File: config.mk
export PLATFORM = asap7
export DESIGN_NAME = regfile_writeback
export DESIGN_NICKNAME = d
export VERILOG_FILES = /design/src/rtl/wb_pkg.sv /design/src/rtl/wb_fifo.sv /design/src/rtl/regfile_writeback.sv
export SDC_FILE = /design/constraint.sdc
export NUM_CORES = 1
export LEC_CHECK = 0
export BUFFER_PORTS_ARGS = -buffer_cell BUFx4_ASAP7_75t_R
export CORE_MARGIN = 1
export CORE_UTILIZATION = 45
export CORNER = BC
export DETAILED_ROUTE_END_ITERATION = 16
export PLACE_DENSITY = 0.65
export SLEW_MARGIN = 0
export SYNTH_ARGS = -nofsm -noshare
export SYNTH_HDL_FRONTEND = slang
export SYNTH_SLANG_ARGS = --single-unit
File: constraint.sdc
# times in ps, capacitances in fF
create_clock -name clk -period 610 [get_ports clk]
set_input_delay 30.5 -clock clk [delete_from_list [all_inputs] [get_ports clk]]
set_output_delay 30.5 -clock clk [all_outputs]
set_load 1 [all_outputs]
File: src/rtl/wb_pkg.sv
`default_nettype none
// ============================================================================
// Module      : wb_pkg
// Description : Shared types and helpers for the register-file write-back path.
// Revision    : 1.0 - initial release
// ============================================================================
package wb_pkg;

    localparam int REG_ADDR_W = 5;
    localparam int REG_DATA_W = 32;
    localparam int NUM_REGS   = 32;

    typedef struct packed {
        logic [REG_ADDR_W-1:0] dest;
        logic [REG_DATA_W-1:0] data;
    } wb_entry_t;

    // Register 0 is hard-wired, so it never appears in a pending mask.
    function automatic logic [NUM_REGS-1:0] onehot_dest(input logic [REG_ADDR_W-1:0] dest);
        logic [NUM_REGS-1:0] oh;
        oh       = '0;
        oh[dest] = 1'b1;
        oh[0]    = 1'b0;
        return oh;
    endfunction

endpackage
`default_nettype wire

File: src/rtl/wb_fifo.sv
`default_nettype none
// ============================================================================
// Module      : wb_fifo
// Description : Synchronous non-fall-through FIFO of write-back entries with a
//               registered ready and per-slot valid/dest taps.
// Revision    : 1.0 - initial release
// ============================================================================
module wb_fifo
    import wb_pkg::*;
#(
    parameter int DEPTH = 4
) (
    input  logic                                clk,
    input  logic                                rst,
    input  logic                                flush,
    input  logic                                push,
    input  wb_entry_t                           push_entry,
    input  logic                                pop,
    output wb_entry_t                           head,
    output logic                                full,
    output logic                                empty,
    output logic                                ready,
    output logic [DEPTH-1:0]                    entry_valid,
    output logic [DEPTH-1:0][REG_ADDR_W-1:0]    entry_dest
);

    localparam int                c_PTR_W    = $clog2(DEPTH);
    localparam int                c_CNT_W    = c_PTR_W + 1;
    localparam logic [c_CNT_W-1:0] c_FULL_CNT = c_CNT_W'(DEPTH);

    wb_entry_t           r_mem [DEPTH];
    logic [c_PTR_W-1:0]  r_wr_ptr;
    logic [c_PTR_W-1:0]  r_rd_ptr;
    logic [c_CNT_W-1:0]  r_count;
    logic [c_CNT_W-1:0]  w_count_nxt;
    logic [DEPTH-1:0]    r_valid;
    logic                r_ready;
    logic                w_push;
    logic                w_pop;

    assign full   = (r_count == c_FULL_CNT);
    assign empty  = (r_count == '0);
    assign w_push = push && !full && !flush;
    assign w_pop  = pop && !empty && !flush;

    always_comb begin
        w_count_nxt = r_count;
        if (flush) begin
            w_count_nxt = '0;
        end else if (w_push && !w_pop) begin
            w_count_nxt = r_count + c_CNT_W'(1);
        end else if (w_pop && !w_push) begin
            w_count_nxt = r_count - c_CNT_W'(1);
        end
    end

    // Ready looks at the post-edge count, so a pop from full reopens it one cycle later.
    always_ff @(posedge clk or negedge rst) begin
        if (!rst) begin
            r_wr_ptr <= '0;
            r_rd_ptr <= '0;
            r_count  <= '0;
            r_valid  <= '0;
            r_ready  <= 1'b0;
        end else begin
            r_count <= w_count_nxt;
            r_ready <= (w_count_nxt != c_FULL_CNT);
            if (flush) begin
                r_wr_ptr <= '0;
                r_rd_ptr <= '0;
                r_valid  <= '0;
            end else begin
                if (w_pop) begin
                    r_rd_ptr          <= r_rd_ptr + c_PTR_W'(1);
                    r_valid[r_rd_ptr] <= 1'b0;
                end
                if (w_push) begin
                    r_wr_ptr          <= r_wr_ptr + c_PTR_W'(1);
                    r_valid[r_wr_ptr] <= 1'b1;
                end
            end
        end
    end

    always_ff @(posedge clk) begin
        if (w_push) begin
            r_mem[r_wr_ptr] <= push_entry;
        end
    end

    assign head        = r_mem[r_rd_ptr];
    assign ready       = r_ready;
    assign entry_valid = r_valid;

    generate
        for (genvar i = 0; i < DEPTH; i++) begin : g_dest
            assign entry_dest[i] = r_mem[i].dest;
        end
    endgenerate

endmodule
`default_nettype wire

File: src/rtl/regfile_writeback.sv
`default_nettype none
// ============================================================================
// Module      : regfile_writeback
// Description : Collects ALU and load results, arbitrates them onto the single
//               register-file write port and reports in-flight destinations.
//               WB_RR_ARB_EN selects round-robin instead of MEM-first priority.
// Revision    : 1.0 - initial release
// ============================================================================
module regfile_writeback
    import wb_pkg::*;
#(
    parameter int DEPTH  = 4,
    parameter int DATA_W = 32,
    parameter int ADDR_W = 5
) (
    input  logic              clk,
    input  logic              rst,
    input  logic              alu_valid,
    output logic              alu_ready,
    input  logic [ADDR_W-1:0] alu_dest,
    input  logic [DATA_W-1:0] alu_data,
    input  logic              mem_valid,
    output logic              mem_ready,
    input  logic [ADDR_W-1:0] mem_dest,
    input  logic [DATA_W-1:0] mem_data,
    input  logic              flush,
    output logic              Enable_Register_Write,
    output logic [ADDR_W-1:0] Destination_Write,
    output logic [DATA_W-1:0] Write_Value,
    output logic [31:0]       pending_mask,
    output logic              idle
);

    wb_entry_t                        w_alu_entry;
    wb_entry_t                        w_mem_entry;
    wb_entry_t                        w_alu_head;
    wb_entry_t                        w_mem_head;
    logic                             w_alu_full,  w_mem_full;
    logic                             w_alu_empty, w_mem_empty;
    logic                             w_alu_push,  w_mem_push;
    logic                             w_alu_pop,   w_mem_pop;
    logic                             w_grant_mem;
    logic                             w_any;
    logic [DEPTH-1:0]                 w_alu_vld,   w_mem_vld;
    logic [DEPTH-1:0][REG_ADDR_W-1:0] w_alu_dst,   w_mem_dst;
    logic [NUM_REGS-1:0]              w_mask;

    logic                             r_we;
    logic [ADDR_W-1:0]                r_dest;
    logic [DATA_W-1:0]                r_data;

    assign w_alu_entry = '{dest: alu_dest, data: alu_data};
    assign w_mem_entry = '{dest: mem_dest, data: mem_data};

    // Writes to r0 complete the handshake but are dropped here.
    assign w_alu_push = alu_valid && alu_ready && !w_alu_full && (alu_dest != '0);
    assign w_mem_push = mem_valid && mem_ready && !w_mem_full && (mem_dest != '0);

    wb_fifo #(.DEPTH(DEPTH)) u_alu_fifo (
        .clk         (clk),
        .rst         (rst),
        .flush       (flush),
        .push        (w_alu_push),
        .push_entry  (w_alu_entry),
        .pop         (w_alu_pop),
        .head        (w_alu_head),
        .full        (w_alu_full),
        .empty       (w_alu_empty),
        .ready       (alu_ready),
        .entry_valid (w_alu_vld),
        .entry_dest  (w_alu_dst)
    );

    wb_fifo #(.DEPTH(DEPTH)) u_mem_fifo (
        .clk         (clk),
        .rst         (rst),
        .flush       (flush),
        .push        (w_mem_push),
        .push_entry  (w_mem_entry),
        .pop         (w_mem_pop),
        .head        (w_mem_head),
        .full        (w_mem_full),
        .empty       (w_mem_empty),
        .ready       (mem_ready),
        .entry_valid (w_mem_vld),
        .entry_dest  (w_mem_dst)
    );

`ifdef WB_RR_ARB_EN
    logic r_last_mem;

    // Starts as "ALU granted last" so the first tie goes to MEM.
    assign w_grant_mem = !w_mem_empty && (w_alu_empty || !r_last_mem);

    always_ff @(posedge clk or negedge rst) begin
        if (!rst) begin
            r_last_mem <= 1'b0;
        end else if (!flush && !w_mem_empty && !w_alu_empty) begin
            r_last_mem <= w_grant_mem;
        end
    end
`else
    assign w_grant_mem = !w_mem_empty;
`endif

    assign w_any     = !w_mem_empty || !w_alu_empty;
    assign w_mem_pop = w_grant_mem;
    assign w_alu_pop = !w_alu_empty && !w_grant_mem;

    always_ff @(posedge clk or negedge rst) begin
        if (!rst) begin
            r_we   <= 1'b0;
            r_dest <= '0;
            r_data <= '0;
        end else if (flush) begin
            r_we   <= 1'b0;
            r_dest <= '0;
            r_data <= '0;
        end else if (w_any) begin
            r_we   <= 1'b1;
            r_dest <= w_grant_mem ? w_mem_head.dest : w_alu_head.dest;
            r_data <= w_grant_mem ? w_mem_head.data : w_alu_head.data;
        end else begin
            r_we   <= 1'b0;
        end
    end

    always_comb begin
        w_mask = '0;
        for (int i = 0; i < DEPTH; i++) begin
            if (w_alu_vld[i]) w_mask = w_mask | onehot_dest(w_alu_dst[i]);
            if (w_mem_vld[i]) w_mask = w_mask | onehot_dest(w_mem_dst[i]);
        end
        if (r_we) w_mask = w_mask | onehot_dest(r_dest);
    end

    assign Enable_Register_Write = r_we;
    assign Destination_Write     = r_dest;
    assign Write_Value           = r_data;
    assign pending_mask          = w_mask;
    assign idle                  = w_alu_empty && w_mem_empty && !r_we;

endmodule
`default_nettype wire

# Word-level counts from Yosys, hierarchy flattened

Memories as Yosys holds them, arrays and structs flattened.
Cells that the tools add are included.

Order comparisons: 26
Bitwise logic cells: 14
Reduce and logical (&&, ||, !) cells: 53
Add/sub/neg operators: 8
Equal/unequal tests: 4
Muxes and demuxes: 69

Operators by type and width:

| cell                  | number |
|---|---|
| $mux W32              | 12 |
| $or A32 B32 Y32       | 8 |
| $lt A5 B6 Y1 const B  | 9 |
| $demux W1 S5          | 9 |
| $ge A5 B1 Y1 const B  | 9 |
| $logic_and A1 B1 Y1   | 33 |
| $mux W4               | 8 |
| $mux W1               | 19 |
| $mux W3               | 6 |
| $mux W2               | 8 |
| $mux W5               | 3 |
| $lt A2 B3 Y1 const B  | 4 |
| $logic_not A1 Y1      | 10 |
| $reduce_bool A2 Y1    | 5 |
| $reduce_bool A5 Y1    | 2 |
| $add A2 B1 Y2 const B | 4 |
| $and A4 B4 Y4         | 2 |
| $demux W1 S2          | 4 |
| $ge A2 B1 Y1 const B  | 4 |
| $not A4 Y4            | 2 |
| $or A4 B4 Y4          | 2 |
| $add A3 B1 Y3 const B | 2 |
| $eq A3 B3 Y1 const B  | 2 |
| $logic_not A3 Y1      | 2 |
| other kinds (3)       | 5 |

Logic and storage cells: 189
Memory bits (writable): 296
Memories: 2
Register bits after elaboration: 62
Input bits: 79
Output and inout bits: 73

Memory list:

| name             | words | bits a word | rd ports | clocked after memory_dff | write ports | line          | RTL |
|---|---|---|---|---|---|---|---|
| u_alu_fifo.r_mem | 4     | 37          | 5        | 0                        | 1           | wb_fifo.sv:31 | `wb_entry_t r_mem [DEPTH];` |
| u_mem_fifo.r_mem | 4     | 37          | 5        | 0                        | 1           | wb_fifo.sv:31 |  |

# Depth between registers and ports, before layout

Word-level depth: 21
Mapped depth: 8
Gate-level depth less buffers: 5

# By module

From an unflattened synthesis, not the netlist that was laid out.

Cells, all modules: 2368
Area, all modules: 287.372 µm²

Modules (own cells, without submodules):

| module               | instances | cells an instance | area each (µm²) | seq. area each (µm²) |
|---|---|---|---|---|
| wb_fifo (u_alu_fifo) | 1         | 889               | 111.012         | 47.706 |
| wb_fifo (u_mem_fifo) | 1         | 893               | 110.721         | 47.706 |
| regfile_writeback    | 1         | 586               | 65.639          | 14.405 |

# Worst setup path before layout

No wires, ideal clock.

Path kind: register to register
Start: reg u_alu_fifo.r_count[0]
End: mem u_alu_fifo.r_mem[3][35] in the netlist's numbering
Slack: 395.7 ps
Buffers on the path: 2
Required time: 595.0 ps
Data arrival time: 199.3 ps
Clock period less this slack: 214.3 ps
Library setup time: 15.0 ps
Stages on the path, launching flop included: 8
Cell sequence: DFFASRHQNx1 > AND2x4 > AOI211x1 > NAND2x1 > OR3x1 > BUFx6f > BUFx12f > AO21x2

Word-level cells in the longest chain between the ends: 8

Ends and longest elaborated chain:

| item                               | line                                   | RTL |
|---|---|---|
| from (decl)                        | wb_fifo.sv:34                          | `logic [c_CNT_W-1:0] r_count;` |
| from (signal assigned)             | wb_fifo.sv:66                          | `r_count <= w_count_nxt;` |
| $eq A3 B3 Y1 *                     | wb_fifo.sv:41                          | `assign full = (r_count == c_FULL_CNT);` |
| $logic_not A1 Y1 *                 | wb_fifo.sv:43, regfile_writeback.sv:56 |  |
| $logic_and A1 B1 Y1 (2 in a row)   | regfile_writeback.sv:56                | `assign w_alu_push = alu_valid && alu_ready && !w_alu_full && (alu_dest != '0);` |
| $logic_and A1 B1 Y1 * (2 in a row) | wb_fifo.sv:43                          | `assign w_push = push && !full && !flush;` |
| $mux W1 *                          | wb_fifo.sv:86                          | `if (w_push) begin` |
| $mux W1 (not written as such) *    | wb_fifo.sv:87                          | `r_mem[r_wr_ptr] <= push_entry;` |
| to (decl)                          | wb_fifo.sv:31                          |  |

Mark *: on every way between the ends. The rest lies on a longest branch, timed or not.

# Worst setup path after layout

Start: reg r_dest[4], in the netlist Destination_Write[4]
End: out pending_mask[29]

Word-level cells in the longest chain between the ends: 6
Elaborated cells on any way between the ends: 7
Those cells by class: order compare (2); mux (3); bitwise (1); reduce/logical (1)

Ends and longest elaborated chain:

| item                                                                      | line                     | RTL |
|---|---|---|
| from (decl)                                                               | regfile_writeback.sv:49  | `logic [ADDR_W-1:0] r_dest;` |
| from (signal assigned)                                                    | regfile_writeback.sv:121 | `r_dest <= w_grant_mem ? w_mem_head.dest : w_alu_head.dest;` |
| $lt A5 B6 Y1 (not written as such) / $ge A5 B1 Y1 (equally long branches) | wb_pkg.sv:22             | `oh[dest] = 1'b1;` |
| $logic_and A1 B1 Y1 (not written as such)                                 | wb_pkg.sv:22             |  |
| $mux W1 (not written as such)                                             | wb_pkg.sv:22             |  |
| $demux W1 S5 *                                                            | wb_pkg.sv:22             |  |
| $or A32 B32 Y32 *                                                         | regfile_writeback.sv:134 | `if (r_we) w_mask = w_mask \| onehot_dest(r_dest);` |
| $mux W32 *                                                                | regfile_writeback.sv:134 |  |
| to (decl)                                                                 | regfile_writeback.sv:30  | `output logic [31:0] pending_mask,` |

Marked as above.

==> results.yml <==
status:
  status: "finished clean"
timing:
  tightest_slew_ps: 288.5
  timing.fmax_mhz: 2848
  setup_tns_ps: 0
  setup_viol: 0
  slew_viol_final: 0
  fin_crit_sh_pct: 57.57
  min_period_ps: 351.2
  hold_viol_final: 0
  rsz0062_at_grt: "no"
  skew_ps: 8.031
  maxSlewHeadroom_pct: 9.854
routing:
  drt_iter0_markers: 739
  dr_wl_m3_mm: 3.498
  firstDrtPassIters: 5
  finalWirelength_mm: 7.223
  dr_wl_m4_um: 850
  drcViolationCount: 0
  drt-wirelength-per-cell_um: 2.782
  viasPerCell: 8.395
  drtAntennaViolNets: 0
  via_count: 21790
  m2_length_mm: 2.596
global_routing:
  gr-total-overflow: 0
  grt_use_m3_pct: 24.39
  grt_max_degree: 121
  first_global_vias: 18920
  grt_pass1_wl_mm: 10.71
  grt_usage_pct: 11.76
  use_m2_pct: 27.50
  use_m4_pct: 2.885
  grt-busiest-layer: "M2"
power_and_ir_drop:
  swShare_pct: 33.57
  internal_power_w: 0.002267
  p_seq_share_pct: 42.8
  power_density_mw_per_mm2: 11220
  irDropWorstVdd_uv: 3248
  comb_power_share_pct: 38.4
  p_sw_w: 0.001146
  clockPowerShare_pct: 18.8
  leakage_nw: 188.8
floorplanning:
  ios: 152
  num_rows: 91
  die_w_um: 26.73
  core_region_area_um2: 606.3
  die_h_um: 26.73
  start_util_pct: 45.39
  die_area_um2: 714.5
clock_network:
  cts_made_buffers: 19
  hold_buffers: 153
  clock_sinks: 358
  cts_resized: 0
  cts_max_level: 1
  clk_pin_slew_ps: 19
  root_buffer: "BUFx8"
  clk_latency_ps: 69
  cts_tree: "built"
  cts_buffer_depth: 3
  postCtsSetupBuffers: 0
cells_and_area:
  multi_input_area_um2: 141.4
  seq_area_um2: 109.8
  mostFrequentLayoutCells: "DFFHQNx1, NAND2x1, INVx1"
  drive_above_1_share_pct: 32.60
  num_antenna_cells: 0
  instances_no_fill: 2596
  utilization_pct: 50.16
  mostFrequentLayoutCell: "DFFHQNx1"
  nFillCells: 3145
  area_delta_synth_final_pct: 10.49
  layout.nets: 2481
setup_path:
  cp-end-kind: "primary output"
  crit_buf_inv: 2
  crit_type: "reg2out"
  arrival_ps: 321
  crit_path_cell_trace: "INVx1, AO33x2, OR4x1, AO221x1, BUFx4"
  cp_slowest_stage_delay_ps: 75
  cp_data_required_time_ps: 580
  crit_path_start_kind: "register"
  cp_slowest_cell: "DFFASRHQNx1"
  path_max_fanout: 14
  cp_top_family: "flip-flops"
yosys:
  seq_area_frac_synth_pct: 39.90
  ys_warn_count: 1
  synthesis.area_um2: 275.2
  yosys.cell_types.count: 42
  ys_ff_latch: 358
  postSynth.asyncResetShare_pct: 17.32
  avgSynthCellArea_um2: 0.1269
  syn_inst: 2169
  synthFlopType: "DFFHQNx1"
placement:
  hpwl_mm: 4.881
  dp.cells: 2410
  place_congestion: 0.6789
  io_buffers: 150
job:
  cap_violations: 0
hold_path:
  hold_class: "in2reg"
-- worst paths after layout --
kind / startpoint / to / slack [ps] / cells after the start
min reg2reg: u_alu_fifo.r_mem[3][0]$_DFFE_PP_ / u_alu_fifo.r_mem[3][0]$_DFFE_PP_ / 45 / 2
max reg2reg: u_mem_fifo.r_rd_ptr[0]$_DFFE_PN0P_ / Write_Value[22]$_DFFE_PN0P_ / 265 / 5
min: alu_data[26] / u_alu_fifo.r_mem[3][26]$_DFFE_PP_ / 4 / 4
max in group asynchronous: rst / Write_Value[30]$_DFFE_PN0P_ / 536 / 5
min in group asynchronous: rst / Write_Value[15]$_DFFE_PN0P_ / 7 / 4
max: Destination_Write[4]$_DFFE_PN0P_ / pending_mask[29] / 259 / 5
-- worst reg2reg max path, stage by stage, from the launching register on --
cell	delay, ps
DFFASRHQNx1	122
BUFx24	57
NAND2x1	90
OA211x2	25
OR3x1	16
OA211x2	21
-- power groups by stage --
stage          clock, W  combinational (W)  sequential, W
2_1_floorplan         0            0.00107        0.00142
3_3_place_gp          0            0.00127        0.00149
3_5_place_dp          0            0.00127        0.00149
4_1_cts        0.000644            0.00130        0.00146
5_1_grt        0.000666            0.00136        0.00147
6_report       0.000640            0.00131        0.00146
-- routing by layer --
metal	part of all wire (%)	vias up
M7	0.069	-
M6	0.40	2
M5	3.4	28
M4	12	296
M3	48	1755
M2	36	11730
M1	-	7984
-- cells in the mapped netlist (all sizes together) (29+ instances only) --
cell type / number / area, um^2
BUF: 165 / 14.64
NOR2: 176 / 15.40
AO21: 213 / 18.91
OR4: 31 / 3.193
AND3: 95 / 8.311
OA211: 160 / 18.66
INV: 211 / 9.317
AND2: 71 / 6.269
AND4: 29 / 3.018
OR3: 77 / 6.736
AO32: 75 / 8.748
NAND2: 238 / 20.82
DFFASRHQN: 62 / 23.50
AO221: 38 / 5.540
DFFHQN: 296 / 86.31
OA21: 145 / 14.80
-- flip-flops by register name, indices dropped and copies added, names as in the netlist --
name,count
u_alu_fifo.r_mem,148
u_mem_fifo.r_mem,148
Write_Value,32
Destination_Write,5
u_alu_fifo.entry_valid,4
u_mem_fifo.entry_valid,4
u_alu_fifo.r_count,3
u_mem_fifo.r_count,3
u_alu_fifo.r_rd_ptr,2
u_alu_fifo.r_wr_ptr,2
u_mem_fifo.r_rd_ptr,2
u_mem_fifo.r_wr_ptr,2
Enable_Register_Write,1
u_alu_fifo.ready,1
u_mem_fifo.ready,1
-- layout make-up --
cell class              instances  area share [%]
clock buffers                  30           2.392
clock inverters                 3         0.08629
inverters                     211           3.063
multi-input cells            1433           46.51
flip-flops and latches        358           36.11
well taps                     182           1.745
tie cells                      63          0.9061
repair buffers                316           9.190
-- through the flow --
step           hold slack, ps  total power [W]  setup slack [ps]  instance area (um^2)
2_1_floorplan           13.60         0.002491             395.7                 277.9
3_3_place_gp            44.27         0.002753             271.5                 285.4
3_5_place_dp            44.39         0.002761             264.7                 285.4
4_1_cts                 2.020         0.003407             259.5                 304.1
5_1_grt                 2.274         0.003502             253.0                 304.1
6_report                3.644         0.003413             258.8                 304.1
-- kinds of logic after synthesis --
kind of cell | synth area share (%)
buffers and inverters | 8.703
XOR/XNOR | 0.1165
other | 0.03178
AND/OR/NAND/NOR | 23.77
AO/OA/AOI/OAI | 27.48
flip-flops | 39.90
Note: power is estimated with default switching activity, not from simulation.
